## src/rtl/pong_key_decoder_if.sv

```systemverilog
// Byte/control bundle between the PS/2 receiver side (master) and the pong key decoder (slave).
interface pong_key_decoder_if;
  logic [7:0] code;
  logic       code_valid;
  logic       frame_err;
  logic       p1_up;
  logic       p1_dn;
  logic       p2_up;
  logic       p2_dn;
  logic       start_pulse;
  logic       pause;
  logic [7:0] unk_cnt;

  modport master (
    output code, code_valid, frame_err,
    input  p1_up, p1_dn, p2_up, p2_dn, start_pulse, pause, unk_cnt
  );

  modport slave (
    input  code, code_valid, frame_err,
    output p1_up, p1_dn, p2_up, p2_dn, start_pulse, pause, unk_cnt
  );
endinterface

```

## src/rtl/pong_key_decoder.sv

```systemverilog
// PS/2 set-2 byte stream to pong controls: E0/F0 prefix FSM, held-key flags, start pulse, pause toggle.
// Optional macro KEY_PREFIX_TIMEOUT_EN abandons a prefix sequence after TIMEOUT_CYC idle cycles.
module pong_key_decoder #(
  parameter int TIMEOUT_CYC = 2000000
) (
  input  logic              clk,
  input  logic              rst,
  pong_key_decoder_if.slave kbd
);

  typedef enum logic [1:0] {S_IDLE, S_EXT, S_BRK, S_EXT_BRK} state_t;

  localparam int K_W  = 0;
  localparam int K_S  = 1;
  localparam int K_UP = 2;
  localparam int K_DN = 3;
  localparam int K_SP = 4;
  localparam int K_P  = 5;

  state_t     state_q, state_d;
  logic [5:0] held_q, held_d;
  logic [5:0] key_hit;
  logic       pause_q, pause_d;
  logic       start_q, start_d;
  logic [7:0] unk_q, unk_d;
  logic       p1_up_q, p1_dn_q, p2_up_q, p2_dn_q;
  logic       is_make, is_break, key_ext, is_prefix;
  logic       timeout_hit;

  assign is_prefix = (kbd.code == 8'hE0) || (kbd.code == 8'hF0);

`ifdef KEY_PREFIX_TIMEOUT_EN
  localparam int CW = $clog2(TIMEOUT_CYC + 1);
  logic [CW-1:0] cnt_q, cnt_d;

  assign timeout_hit = (state_q != S_IDLE) && (cnt_q == CW'(TIMEOUT_CYC));

  always_comb begin
    if (kbd.code_valid || kbd.frame_err || state_q == S_IDLE || timeout_hit) cnt_d = '0;
    else                                                                   cnt_d = cnt_q + CW'(1);
  end

  always_ff @(posedge clk or posedge rst) begin
    if (rst) cnt_q <= '0;
    else     cnt_q <= cnt_d;
  end
`else
  logic unused_timeout_cfg;
  assign unused_timeout_cfg = (TIMEOUT_CYC > 0);
  assign timeout_hit        = 1'b0;
`endif

  // NOTE: every always_comb output gets a default first so no path can infer a latch.
  always_comb begin
    state_d  = state_q;
    is_make  = 1'b0;
    is_break = 1'b0;
    key_ext  = 1'b0;
    if (kbd.frame_err) begin
      state_d = S_IDLE;
    end else if (kbd.code_valid) begin
      unique case (state_q)
        S_IDLE: begin
          if (kbd.code == 8'hE0)      state_d = S_EXT;
          else if (kbd.code == 8'hF0) state_d = S_BRK;
          else                        is_make = 1'b1;
        end
        S_EXT: begin
          if (kbd.code == 8'hF0)      state_d = S_EXT_BRK;
          else if (kbd.code == 8'hE0) state_d = S_EXT;
          else begin
            is_make = 1'b1;
            key_ext = 1'b1;
            state_d = S_IDLE;
          end
        end
        S_BRK: begin
          state_d  = S_IDLE;
          is_break = !is_prefix;
        end
        S_EXT_BRK: begin
          state_d  = S_IDLE;
          is_break = !is_prefix;
          key_ext  = 1'b1;
        end
        default: state_d = S_IDLE;
      endcase
    end else if (timeout_hit) begin
      state_d = S_IDLE;
    end
  end

  // A code only maps to a key with the matching extended bit; anything else is unknown.
  always_comb begin
    key_hit       = '0;
    key_hit[K_W]  = !key_ext && (kbd.code == 8'h1D);
    key_hit[K_S]  = !key_ext && (kbd.code == 8'h1B);
    key_hit[K_SP] = !key_ext && (kbd.code == 8'h29);
    key_hit[K_P]  = !key_ext && (kbd.code == 8'h4D);
    key_hit[K_UP] =  key_ext && (kbd.code == 8'h75);
    key_hit[K_DN] =  key_ext && (kbd.code == 8'h72);
  end

  always_comb begin
    held_d  = held_q;
    start_d = 1'b0;
    pause_d = pause_q;
    unk_d   = unk_q;
    if (kbd.frame_err) begin
      held_d = '0;
    end else begin
      if (is_make) begin
        held_d  = held_q | key_hit;
        start_d = key_hit[K_SP] && !held_q[K_SP];
        pause_d = pause_q ^ (key_hit[K_P] && !held_q[K_P]);
        if (key_hit == '0 && unk_q != 8'hFF) unk_d = unk_q + 8'd1;
      end
      if (is_break) held_d = held_q & ~key_hit;
    end
  end

  // NOTE: sequential state uses non-blocking assignments so every register samples pre-edge values.
  always_ff @(posedge clk or posedge rst) begin
    if (rst) begin
      state_q <= S_IDLE;
      held_q  <= '0;
      pause_q <= 1'b0;
      start_q <= 1'b0;
      unk_q   <= '0;
      p1_up_q <= 1'b0;
      p1_dn_q <= 1'b0;
      p2_up_q <= 1'b0;
      p2_dn_q <= 1'b0;
    end else begin
      state_q <= state_d;
      held_q  <= held_d;
      pause_q <= pause_d;
      start_q <= start_d;
      unk_q   <= unk_d;
      p1_up_q <= held_d[K_W]  & ~held_d[K_S];
      p1_dn_q <= held_d[K_S]  & ~held_d[K_W];
      p2_up_q <= held_d[K_UP] & ~held_d[K_DN];
      p2_dn_q <= held_d[K_DN] & ~held_d[K_UP];
    end
  end

  assign kbd.p1_up       = p1_up_q;
  assign kbd.p1_dn       = p1_dn_q;
  assign kbd.p2_up       = p2_up_q;
  assign kbd.p2_dn       = p2_dn_q;
  assign kbd.start_pulse = start_q;
  assign kbd.pause       = pause_q;
  assign kbd.unk_cnt     = unk_q;

endmodule

```

## src/flat_wrapper.sv

```systemverilog
// flat-port wrapper written by rule: the top's interface ports become plain ports
module pong_key_decoder_flat 
#(
  parameter int TIMEOUT_CYC = 2000000
)
  (clk, rst, kbd_code, kbd_code_valid, kbd_frame_err, kbd_p1_up, kbd_p1_dn, kbd_p2_up, kbd_p2_dn, kbd_start_pulse, kbd_pause, kbd_unk_cnt);
  pong_key_decoder_if kbd_i ();
  input  logic clk;
  input  logic rst;
  input wire logic [$bits(kbd_i.code)-1:0] kbd_code;
  input wire logic [$bits(kbd_i.code_valid)-1:0] kbd_code_valid;
  input wire logic [$bits(kbd_i.frame_err)-1:0] kbd_frame_err;
  output wire logic [$bits(kbd_i.p1_up)-1:0] kbd_p1_up;
  output wire logic [$bits(kbd_i.p1_dn)-1:0] kbd_p1_dn;
  output wire logic [$bits(kbd_i.p2_up)-1:0] kbd_p2_up;
  output wire logic [$bits(kbd_i.p2_dn)-1:0] kbd_p2_dn;
  output wire logic [$bits(kbd_i.start_pulse)-1:0] kbd_start_pulse;
  output wire logic [$bits(kbd_i.pause)-1:0] kbd_pause;
  output wire logic [$bits(kbd_i.unk_cnt)-1:0] kbd_unk_cnt;
  assign kbd_i.code = kbd_code;
  assign kbd_i.code_valid = kbd_code_valid;
  assign kbd_i.frame_err = kbd_frame_err;
  assign kbd_p1_up = kbd_i.p1_up;
  assign kbd_p1_dn = kbd_i.p1_dn;
  assign kbd_p2_up = kbd_i.p2_up;
  assign kbd_p2_dn = kbd_i.p2_dn;
  assign kbd_start_pulse = kbd_i.start_pulse;
  assign kbd_pause = kbd_i.pause;
  assign kbd_unk_cnt = kbd_i.unk_cnt;
  pong_key_decoder #(.TIMEOUT_CYC(TIMEOUT_CYC)) u_core (.clk(clk), .rst(rst), .kbd(kbd_i));
endmodule
```

## config.mk

```make
export PLATFORM = asap7
export DESIGN_NAME = pong_key_decoder_flat
export DESIGN_NICKNAME = d
export VERILOG_FILES = /design/src/rtl/pong_key_decoder_if.sv /design/src/rtl/pong_key_decoder.sv /design/src/flat_wrapper.sv
export SDC_FILE = /design/constraint.sdc
export NUM_CORES = 1
export LEC_CHECK = 0
export ABC_AREA = 1
export ABC_CLOCK_PERIOD_IN_PS = 370
export BUFFER_PORTS_ARGS = -buffer_cell BUFx2_ASAP7_75t_R
export CAP_MARGIN = 10
export CORE_ASPECT_RATIO = 0.75
export CORE_UTILIZATION = 54
export CORNER = WC
export CTS_BUF_LIST = BUFx4_ASAP7_75t_R BUFx8_ASAP7_75t_R
export DETAILED_ROUTE_END_ITERATION = 8
export PLACE_DENSITY_LB_ADDON = 0.05
export SYNTH_ARGS = -nofsm -noshare
export SYNTH_HDL_FRONTEND = slang
export SYNTH_SLANG_ARGS = --single-unit
```

## constraint.sdc

```tcl
# times in ps, capacitances in fF
create_clock -name clk -period 370 [get_ports clk]
set_input_delay 18.5 -clock clk [delete_from_list [all_inputs] [get_ports clk]]
set_output_delay 18.5 -clock clk [all_outputs]
set_load 1 [all_outputs]
```

; Yosys cells after proc, flatten, opt, wreduce, memory -nomap -nowiden
; Cells that the tools add are included.
; W data, S select, Z words.
[classes]
bitwise = 13
shifts = 0
div_mod_pow = 0
addsub = 1
reduce_logical = 22
muxes = 25
n_mul = 0
n_eq_ne = 13
n_lt_le_gt_ge = 0
[op_table]
columns = op, n
row1 = $eq A8 B7 Y1 const B, 3
row2 = $mux W6, 3
row3 = $eq A8 B5 Y1 const B, 2
row4 = $eq A8 B8 Y1 const B, 2
row5 = $mux W1, 14
row6 = $mux W2, 5
row7 = $logic_and A1 B1 Y1, 9
row8 = $add A8 B1 Y8 const B, 1
row9 = $eq A8 B6 Y1 const B, 1
row10 = $ne A8 B8 Y1 const B, 1
row11 = $and A6 B6 Y6, 1
row12 = $logic_not A6 Y1, 1
row13 = $not A6 Y6, 1
row14 = $or A6 B6 Y6, 1
row15 = $pmux W2 S3, 1
row16 = $not A1 Y1, 5
row17 = $and A1 B1 Y1, 4
row18 = $eq A2 B2 Y1 const B, 2
row19 = $logic_not A1 Y1, 4
row20 = $ne A4 B2 Y1 const B, 1
row21 = $pmux W1 S2, 2
row22 = $reduce_and A2 Y1, 2
row23 = $reduce_and A3 Y1, 1
row24 = $reduce_bool A3 Y1, 1
row25 = other kinds (6), 6
[word_totals]
mem_count = 0
word_cells = 84
ff_bits = 22
latch_bits = 0
romBits = 0
ramBits = 0
input_bits = 12

; Depth between registers and ports, before layout
; Gate-level depths: netlist of the first run.
[depth]
word_depth = 14
depth_mapped = 11

; Worst setup path before layout of the first run
; No wires, ideal clock.
[synth_timing]
kind = flip-flop to flip-flop
from = reg u_core.state_q[0]
to = reg u_core.unk_q[6] (netlist: u_core.kbd.unk_cnt[6])
arrival_time_ps = 378.9
setup_slack_ps = -45.4
path_buffers = 0
required_time_ps = 333.5
stages_incl_launch_ff = 9
synth_period_minus_slack_ps = 415.4
path_cell_list = DFFASRHQNx1 -> INVx1 -> AND3x1 -> OAI21x1 -> AOI21x1 -> INVx2 -> NAND2x2 -> OAI21x1 -> NAND2x1
[synth_between]
elab_chain_len = 9
elab_cells_between_ends = 19
classes_between = eq/ne: 2 / mux: 6 / reduce/logical: 11
[synth_lines]
columns = item, line
row1 = from (decl), pong_key_decoder.sv:20  ; state_t state_q, state_d;
row2 = from (signal assigned), pong_key_decoder.sv:135  ; state_q <= state_d;
row3 = $eq A2 B2 Y1 / $eq A2 B1 Y1 (equally long branches), pong_key_decoder.sv:62  ; unique case (state_q)
row4 = $pmux W1 S2, pong_key_decoder.sv:62
row5 = $mux W1, pong_key_decoder.sv:61  ; end else if (kbd.code_valid) begin
row6 = $mux W1, pong_key_decoder.sv:59  ; if (kbd.frame_err) begin
row7 = $logic_not A1 Y1, -
row8 = "$logic_and A1 B1 Y1, on equally long branches", -
row9 = $logic_not A6 Y1, pong_key_decoder.sv:116  ; if (key_hit == '0 && unk_q != 8'hFF) unk_d = unk_q + 8'd1;
row10 = $logic_and A1 B1 Y1, pong_key_decoder.sv:116
row11 = $reduce_and A3 Y1 (no source line) (*), -
row12 = to (signal assigned), pong_key_decoder.sv:139  ; unk_q <= unk_d;
row13 = to (decl), pong_key_decoder.sv:25  ; logic [7:0] unk_q, unk_d;
; Every way passes the cells marked *; elsewhere a longest branch is shown, timed or not.
; A chain may end at the register's enable or synchronous reset.

; Worst setup path after layout of the first run
[layout_timing]
from = reg u_core.unk_q[1] (netlist: u_core.kbd.unk_cnt[1])
to = reg u_core.unk_q[0] (netlist: u_core.kbd.unk_cnt[0])
[layout_between]
elab_chain_len = 3
[layout_lines]
columns = item, line
row1 = $ne A8 B8 Y1, pong_key_decoder.sv:116
row2 = $logic_and A1 B1 Y1, pong_key_decoder.sv:116
row3 = $reduce_and A3 Y1 (no source line), -
; Every way passes these cells.

==> results.tsv, run 1 <==
metric	value	unit
final worst-path cycle share	106	%
Crit path arrival time	443	ps
Hold Startpoint	kbd_code_valid	
failing checks	setup timing	
detailed-route wire length per cell	1.32	um
measured slew at the worst slew-check pin	135	ps
PortBufs	25	
worst reg2reg setup slack	-21	ps
worst vdd ir	2.44	mV
post-layout instance area	33.7	um^2
grt M2 use	18.1	%
register area share after synthesis	33.2	%
largest net degree at the start of global routing	14	
total gr overflow	0	
CTS root buffer	BUFx4	
vias per cell	5.58	
Max Clock Skew	4.82	ps
CTS tree	built	
vias in the first global route	1765	
Clk Latency, worst-skew pair	76	ps
final hold vios	0	
Core Region	44.4	um^2
Initial Util	56.6	%
Antenna Nets Post-Route	0	
P_leak	386	nW
Die Height	7.91	um
Hold Path Depth	4	
Synth Register Bits	22	
worst path required time	422	ps
area grow syn2layout	34.4	%
Critical R2R Capture	u_core.kbd.unk_cnt[0]	
PwrDens	4740	nW/um^2
Mapped Cells	194	
Period minus WS final	391	ps
Min Hold Slack	17.1	ps
Worst Hold End	u_core.state_q[1]	
RSZ-0062 raised after global routing	yes	
Rows	21	
top cell type's share of synthesized area	33.2	%
R2R depth	8	
Most Used Layer, Global Route	M2	
Crit Path Class	reg -> reg	
H-tree depth	1	
antenna diode count	0	
Slew Viols, Final	0	
CP Launch Type	register	
Reg-to-Reg Start	u_core.kbd.unk_cnt[1]	
DR pass1 iterations	2	
status	finished with violations	
Worst setup EP type	register	
Synth Warn #	1	
Post-DP HPWL	369	um
DRC	0	
number of max-cap violations	0	
Yosys top cell by area	DFFASRHQNx1	
Die Wd	9.87	um
WL final	449	um
Mapped Area	25.1	um^2
M3 Use GR	14.7	%
Slew headroom	57.9	%
Final Net Count	312	
synth top area cells	DFFASRHQNx1 (33%), NAND2x1 (10%), OAI21x1 (8.4%)	
gr usage total	7.58	%
first-pass GRT wire length	762	um
pre-CTS setup slack	-19.5	ps
top-count cell post-synth	NAND2x1	
FFs w/ async S/R, synth	100	%
post-synthesis area per instance	0.129	um^2
Synth cell types	25	
Die Area	78.0	um^2
CP Max Fanout	8	
Peak Freq	2.56	GHz
Top FF cell, synth	DFFASRHQNx1	
Worst Setup SP	u_core.kbd.unk_cnt[1]	
starting DRC count in detailed routing	19	
worst setup margin	-20.9	ps
Hold Path Class	in -> reg	
Worst-path clk slew	37	ps
endpoints failing setup	15	
Placer Congestion	0.509	
synth cell count leaders	NAND2x1 (30), INVx1 (29), DFFASRHQNx1 (22)	
fraction of layout cells with a size suffix above 1	41.5	%
clk buf depth	2	
DP Area	31.8	um^2
CTS buffer count	3	
Top Ports	26	
Sink Count	22	
M4 usage	2.64	%
vias	1902	
worst max path at each step:
| stage | endpoint | slack [ps] | cells after the start |
|---|---|---|---|
| after CTS | u_core.kbd.p1_dn | -18 | 9 |
| after detailed placement | u_core.kbd.unk_cnt[0] | -20 | 9 |
| final | u_core.kbd.unk_cnt[0] | -21 | 8 |
| after global routing | u_core.kbd.p1_up | -36 | 9 |
| after floorplan | u_core.kbd.unk_cnt[6] | -43 | 8 |
| after global placement | u_core.kbd.p2_up | -15 | 9 |
flip-flops by register name (all words and copies together), names as in the netlist:
signal,flops
u_core.kbd.pause,1
u_core.held_q,6
u_core.kbd.p1_dn,1
u_core.state_q,2
u_core.kbd.unk_cnt,8
u_core.kbd.p2_dn,1
u_core.kbd.start_pulse,1
u_core.kbd.p2_up,1
u_core.kbd.p1_up,1
layer usage:
layer | vias to the layer above | routed length [um]
M7 | - | 0
M6 | 0 | 0
M5 | 0 | 14
M4 | 15 | 47
M3 | 98 | 209
M2 | 999 | 178
M1 | 790 | -
critical path: stages (launching register included):
cell	delay, ps
DFFASRHQNx1	97
NOR2x1	32
NAND3x1	31
NOR2x1	34
NAND3x1	38
OAI21x1	26
NOR2x2	56
NAND3x1	27
NAND2x1	22
through the flow:
stage	power, mW	setup TNS (ps)	utilization (%)	cells
after global routing	0.166	-490	76.0	341
after floorplan	0.0950	-441	-	215
after global placement	0.119	-169	71.6	320
final	0.160	-251	76.0	341
after CTS	0.157	-210	74.3	333
after detailed placement	0.119	-234	71.6	320
kinds of logic (layout without fill, tap and decap cells):
group,Yosys count,after routing,share of synthesized area (%)
buffers and inverters,40,124,8.94
and+or+nand+nor,92,92,38.4
other,1,22,0.174
AOI/OAI and AO/OA,31,31,14.1
xor gates and xnor gates,8,8,5.11
DFF,22,22,33.2
power breakdown:
group	leakage, nW	internal (mW)	switching (mW)
clock	8.25	0.0186	0.0167
sequential	41.4	0.0432	0.00427
combinational	336	0.0380	0.0389
total	386	0.0998	0.0599
layout make-up:
| type | instances | area [um^2] |
|---|---|---|
| Timing Repair Buffer | 82 | 6.18 |
| Sequential cell | 22 | 8.34 |
| Inverter | 38 | 1.85 |
| Tie cell | 22 | 0.962 |
| Multi-Input combinational cell | 131 | 14.7 |
| Clock buffer | 4 | 0.481 |
| Tap cell | 42 | 1.22 |
| Fill cell | 258 | 10.7 |
layout by cell type (no fill, tap or decap), types with 2 or more instances in the layout:
master / netlist / final
INVx2: 7 / 8
NOR2x2: 5 / 6
AO21x1: 4 / 4
NOR2x1: 19 / 18
AND4x1: 3 / 3
BUFx2: 0 / 76
AOI21x1: 7 / 7
OAI21x1: 18 / 18
NAND2x1: 30 / 30
NAND2x2: 3 / 3
BUFx4: 0 / 3
INVx1: 29 / 28
DFFASRHQNx1: 22 / 22
TIEHIx1: 1 / 22
AND3x1: 8 / 8
BUFx3: 0 / 4
NAND3x1: 13 / 12
BUFx6f: 1 / 2
AND2x2: 8 / 8
XOR2x2: 8 / 8
what timing repair did:
action,4_1_cts,5_1_grt
setup buffers,6,8
gates resized for setup,2,2
endpoints found under the setup margin,16,16
hold buffers,3,0
pin swaps,8,13
hold endpoints to repair,10,0
Note: power is estimated with default switching activity, not from simulation.
==> run 2: changes to the inputs <==
--- a/config.mk
+++ b/config.mk
@@ -7,14 +7,15 @@
 export LEC_CHECK = 0
 export ABC_AREA = 1
 export ABC_CLOCK_PERIOD_IN_PS = 370
-export BUFFER_PORTS_ARGS = -buffer_cell BUFx2_ASAP7_75t_R
 export CAP_MARGIN = 10
 export CORE_ASPECT_RATIO = 0.75
-export CORE_UTILIZATION = 54
+export CORE_UTILIZATION = 58
 export CORNER = WC
 export CTS_BUF_LIST = BUFx4_ASAP7_75t_R BUFx8_ASAP7_75t_R
 export DETAILED_ROUTE_END_ITERATION = 8
+export DONT_BUFFER_PORTS = 1
 export PLACE_DENSITY_LB_ADDON = 0.05
+export REMOVE_ABC_BUFFERS = 1
 export SYNTH_ARGS = -nofsm -noshare
 export SYNTH_HDL_FRONTEND = slang
 export SYNTH_SLANG_ARGS = --single-unit
==> run 2 against run 1 <==
  * Clock-buffer cell count is 1 lower
  * Sequential cell count is the same
  * First-iteration DRC count rose by 37%
  * Non-clock buffer count decreased by 38
  * Maximum frequency decreased by 3.1%
  * Via count decreased by 6.4%
  * Core utilization fell by 0.71 points
  * Register-to-register slack got worse by 12 ps
  * Setup slack lost 12 ps
  * Power down 11%
  * The run still ends with setup timing unresolved
  * Global-route usage rose by 0.19 points
  * Critical path type unchanged
==> results.tsv, run 2 (synthesis gave the netlist of run 1 again) <==
metric	value	unit	change
total gr overflow	0		unchanged
RSZ-0062 raised after global routing	yes		
Core Region	40.8	um^2	-8.0%
most frequent cells in the layout	BUFx2 (39), NAND2x1 (28), INVx1 (26), DFFASRHQNx1 (22), TIEHIx1 (22)		
Slew Viols, Final	0		unchanged
area grow syn2layout	22.4	%	
Die Wd	9.60	um	-2.8%
Period minus WS final	403	ps	+12.4 ps
Rows	20		-4.8%
DP Area	28.8	um^2	-9.4%
Worst-path clk slew	40	ps	+2 ps
M3 WL post-DR	211	um	+0.96%
Worst setup EP type	register		
largest net degree at the start of global routing	17		+3
Antenna Nets Post-Route	0		unchanged
vias in the first global route	1679		-4.9%
CTS root buffer	BUFx4		
CP Launch Type	register		
Die Area	73.9	um^2	-5.3%
endpoints failing setup	17		+2
Peak Freq	2.48	GHz	-3.1%
M4 wire length	48	um	+2.1%
detailed-route wire length per cell	1.44	um	+9.5%
Placer Congestion	0.518		+1.9%
Die Height	7.70	um	-2.6%
DRC	0		unchanged
failing checks	setup timing		
measured slew at the worst slew-check pin	106	ps	-28.7 ps
clk buf depth	2		unchanged
CP Max Fanout	8		unchanged
Final Net Count	274		-12%
P_leak	333	nW	-14%
Clk Latency, worst-skew pair	77	ps	about the same
Largest register FFs	8		unchanged
Post-DP HPWL	351	um	-4.7%
post-layout util	75.3	%	-0.71 points
WL final	434	um	-3.3%
gr usage total	7.77	%	+0.19 points
worst vdd ir	2.21	mV	-9.7%
Fillers	225		-13%
commonest non-fill, non-tap cell in the layout	BUFx2		
PortBufs	0		-100%
Crit Path Class	reg -> reg		
CTS buffer count	3		unchanged
number of max-cap violations	0		unchanged
DR pass1 iterations	2		unchanged
Max Clock Skew	4.24	ps	-0.576 ps
H-tree depth	1		unchanged
Top Ports	26		unchanged
M2 WL	163	um	-8.4%
final hold vios	0		unchanged
PwrDens	4630	nW/um^2	-2.4%
Slew headroom	66.8	%	+9.0 points
worst path required time	423	ps	about the same
antenna diode count	0		unchanged
Sink Count	22		unchanged
Crit path arrival time	456	ps	+13 ps
vias	1780		-6.4%
starting DRC count in detailed routing	26		+7
post-layout instance area	30.7	um^2	-8.9%
fraction of layout cells with a size suffix above 1	34.5	%	-7.0 points
status	finished with violations		
Min Hold Slack	6.61	ps	-10.5 ps
CTS tree	built		
Initial Util	61.5	%	+4.9 points
final worst-path cycle share	109	%	+3.3 points
Hold Path Class	in -> reg		
vias per cell	5.91		+6.0%
Design Power	0.142	mW	-11%
first-pass GRT wire length	733	um	-3.8%
TNS Setup	-365	ps	-114 ps
worst setup margin	-33.3	ps	-12.4 ps
-- run 2: path summary, 6_finish.rpt --
kind                                   start                endpoint  slack [ps]  cells past startpoint
min reg2reg                 u_core.held_q[4]  u_core.kbd.start_pulse         101                      1
min                            kbd_frame_err        u_core.held_q[3]           7                      4
min in group asynchronous                rst        u_core.kbd.pause          24                      5
max in group asynchronous                rst   u_core.kbd.unk_cnt[7]         294                      5
max                        u_core.state_q[0]   u_core.kbd.unk_cnt[7]         -33                      8
max reg2reg                u_core.state_q[0]   u_core.kbd.unk_cnt[7]         -33                      8
-- run 2: metrics by stage --
step / std cells / worst slack (ps)
floorplan: 213 / -45.4
global placement: 279 / -20.3
detailed placement: 279 / -28.1
CTS: 296 / -26.2
global route: 301 / -42.4
finish: 301 / -33.3
-- run 2: layer usage --
layer / track usage [%] / part of all wire [%]
M5: 1.48 / 2.5
M3: 15.9 / 49
M2: 17.4 / 38
M6: 0 / 0
M7: 0 / 0
M4: 3.20 / 11
-- run 2: area by class of cell --
type | instances | area, um^2 | area share [%]
multi-input combinational | 131 | 14.7 | 47.7
inverter | 38 | 1.88 | 6.12
clock inverter | 1 | 0.0729 | 0.237
tap | 40 | 1.17 | 3.80
clock buffer | 3 | 0.306 | 0.996
sequential | 22 | 8.34 | 27.1
tie | 22 | 0.962 | 3.13
timing repair buffer | 44 | 3.34 | 10.9
-- run 2: worst max-delay path: stages, from the launching register on --
cell and delay [ps]:
DFFASRHQNx1 99, INVx1 28, AND3x2 50, OAI21x1 37, BUFx3 46, OAI21x1 21, AND2x4 51, NAND3x1 22
NAND2x1 24
-- run 2: timing repair --
item / 4_1_cts / 5_1_grt
pin swaps: 14 / 6
gates resized for setup: 4 / 4
setup buffers: 6 / 5
hold buffers: 7 / 0
setup endpoints to repair: 15 / 17
endpoints found under the hold margin: 28 / 0
cloned: 0 / 0
-- run 2: power by group --
group          total (mW)  switching [mW]  internal, mW
Combinational      0.0643          0.0351        0.0288
Sequential         0.0472         0.00408        0.0431
Clock              0.0307          0.0183        0.0124
==> run 3: changes to the inputs <==
--- a/config.mk
+++ b/config.mk
@@ -7,7 +7,7 @@
 export LEC_CHECK = 0
 export ABC_AREA = 1
 export ABC_CLOCK_PERIOD_IN_PS = 370
-export CAP_MARGIN = 10
+export CAP_MARGIN = 15
 export CORE_ASPECT_RATIO = 0.75
 export CORE_UTILIZATION = 58
 export CORNER = WC
@@ -15,6 +15,7 @@
 export DETAILED_ROUTE_END_ITERATION = 8
 export DONT_BUFFER_PORTS = 1
 export PLACE_DENSITY_LB_ADDON = 0.05
+export RECOVER_POWER = 100
 export REMOVE_ABC_BUFFERS = 1
 export SYNTH_ARGS = -nofsm -noshare
 export SYNTH_HDL_FRONTEND = slang
==> run 3 against run 2 <==
  * The flow still finishes with violations (setup timing)
  * First-iteration DRC count stayed put
  * Critical path depth stayed put
  * Combinational power hardly changed
  * Non-clock buffer count stayed put
  * Final cell count stayed put
  * Sequential power hardly changed
  * Die area stayed put
  * Power hardly changed
  * Worst hold slack stayed put
  * Sequential share of layout area hardly changed
  * Via count stayed put
  * Critical endpoint unchanged
==> results.tsv, run 3 (synthesis gave the netlist of run 1 again) <==
metric	value	unit	change
status	finished with violations		
failing checks	setup timing		
M3 WL post-DR	211	um	unchanged
Reg-to-Reg Start	u_core.state_q[0]		
vias	1780		unchanged
RSZ-0062 raised after global routing	yes		
fraction of layout cells with a size suffix above 1	34.1	%	-0.38 points
most frequent cells in the layout	BUFx2 (39), NAND2x1 (28), INVx1 (27), DFFASRHQNx1 (22), TIEHIx1 (22)		
Antenna Nets Post-Route	0		unchanged
commonest non-fill, non-tap cell in the layout	BUFx2		
H-tree depth	1		unchanged
largest net degree at the start of global routing	17		unchanged
Min Hold Slack	6.61	ps	unchanged
Core Region	40.8	um^2	unchanged
Worst setup EP type	register		
endpoints failing setup	17		unchanged
measured slew at the worst slew-check pin	106	ps	unchanged
vias in the first global route	1679		unchanged
CTS buffer count	3		unchanged
Slew Viols, Final	0		unchanged
PwrDens	4630	nW/um^2	about the same
DP Area	28.8	um^2	unchanged
Period minus WS final	403	ps	unchanged
Largest register FFs	8		unchanged
Sink Count	22		unchanged
Post-DP HPWL	351	um	unchanged
CP Max Fanout	8		unchanged
worst reg2reg setup slack	-33	ps	about the same
final hold vios	0		unchanged
worst vdd ir	2.21	mV	about the same
Peak Freq	2.48	GHz	unchanged
detailed-route wire length per cell	1.44	um	unchanged
Crit path arrival time	456	ps	about the same
clk buf depth	2		unchanged
Critical R2R Capture	u_core.kbd.unk_cnt[7]		
R2R depth	8		unchanged
worst setup margin	-33.3	ps	unchanged
antenna diode count	0		unchanged
Initial Util	61.5	%	unchanged
Die Wd	9.60	um	unchanged
Crit Path Class	reg -> reg		
Max Clock Skew	4.24	ps	unchanged
Design Power	0.142	mW	about the same
Rows	20		unchanged
DRC	0		unchanged
first-pass GRT wire length	733	um	unchanged
worst path required time	423	ps	about the same
vias per cell	5.91		unchanged
Placer Congestion	0.518		unchanged
CP Launch Type	register		
PortBufs	0		unchanged
Hold Startpoint	kbd_frame_err		
Top Ports	26		unchanged
TNS Setup	-366	ps	-0.547 ps
WL final	434	um	unchanged
post-layout instance area	30.7	um^2	about the same
Die Height	7.70	um	unchanged
M4 wire length	48	um	unchanged
Slew headroom	66.8	%	unchanged
Die Area	73.9	um^2	unchanged
final worst-path cycle share	109	%	unchanged
Clk Latency, worst-skew pair	77	ps	about the same
DR pass1 iterations	2		unchanged
gr usage total	7.77	%	unchanged
area grow syn2layout	22.4	%	about the same
Worst Hold End	u_core.held_q[3]		
CTS root buffer	BUFx4		
Worst-path clk slew	40	ps	about the same
number of max-cap violations	0		unchanged
Hold Path Class	in -> reg		
starting DRC count in detailed routing	26		unchanged
P_leak	332	nW	-0.14%
total gr overflow	0		unchanged
CTS tree	built		
M2 WL	163	um	unchanged
Final Net Count	274		unchanged
Hold Path Depth	4		unchanged
[run 3: area by class of cell]
type                            count  area (um^2)
Clock buffer                        3        0.306
Clock inverter                      1       0.0729
Fill cell                         226         10.1
Inverter                           38         1.87
Multi-Input combinational cell    131         14.7
Sequential cell                    22         8.34
Tap cell                           40         1.17
Tie cell                           22        0.962
Timing Repair Buffer               44         3.34
[run 3: how the worst max path moves through the flow]
stage                                from                    end  slack (ps)  cells past startpoint
floorplan               u_core.state_q[0]  u_core.kbd.unk_cnt[6]         -45                      8
global placement        u_core.state_q[0]  u_core.kbd.unk_cnt[5]         -20                      8
detailed placement      u_core.state_q[0]  u_core.kbd.unk_cnt[5]         -28                      8
CTS                 u_core.kbd.unk_cnt[0]  u_core.kbd.unk_cnt[5]         -26                      9
global route        u_core.kbd.unk_cnt[1]  u_core.kbd.unk_cnt[5]         -42                      9
finish                  u_core.state_q[0]  u_core.kbd.unk_cnt[7]         -33                      8
[run 3: stage by stage]
step | setup slack, ps | utilization (%) | std cells
after floorplan | -45.4 | - | 213
after global placement | -20.3 | 70.5 | 279
after detailed placement | -28.1 | 70.5 | 279
after CTS | -26.2 | 74.1 | 296
after global routing | -42.4 | 75.3 | 301
final | -33.3 | 75.3 | 301
[run 3: repair_timing]
action                                  in CTS  in global routing
endpoints found under the setup margin      15                 17
setup buffers                                6                  5
endpoints found under the hold margin       28                  0
resized for setup                            4                  4
hold buffers                                 7                  0
gates cloned                                 0                  0
pin swaps                                   14                  6
[run 3: worst max-delay path, cell delays in order, from the launching register on]
cell	delay (ps)
DFFASRHQNx1	99
INVx1	28
AND3x2	50
OAI21x1	37
BUFx3	46
OAI21x1	21
AND2x4	51
NAND3x1	22
NAND2x1	24
[run 3: metal layers]
metal | track usage [%] | part of all wire [%]
M7 | 0 | 0
M6 | 0 | 0
M5 | 1.48 | 2.5
M4 | 3.20 | 11
M3 | 15.9 | 49
M2 | 17.4 | 38
[run 3: where the power goes]
part | switching (mW) | internal [mW] | total, mW
logic | 0.0351 | 0.0288 | 0.0641
registers | 0.00408 | 0.0431 | 0.0472
clock network | 0.0183 | 0.0124 | 0.0307
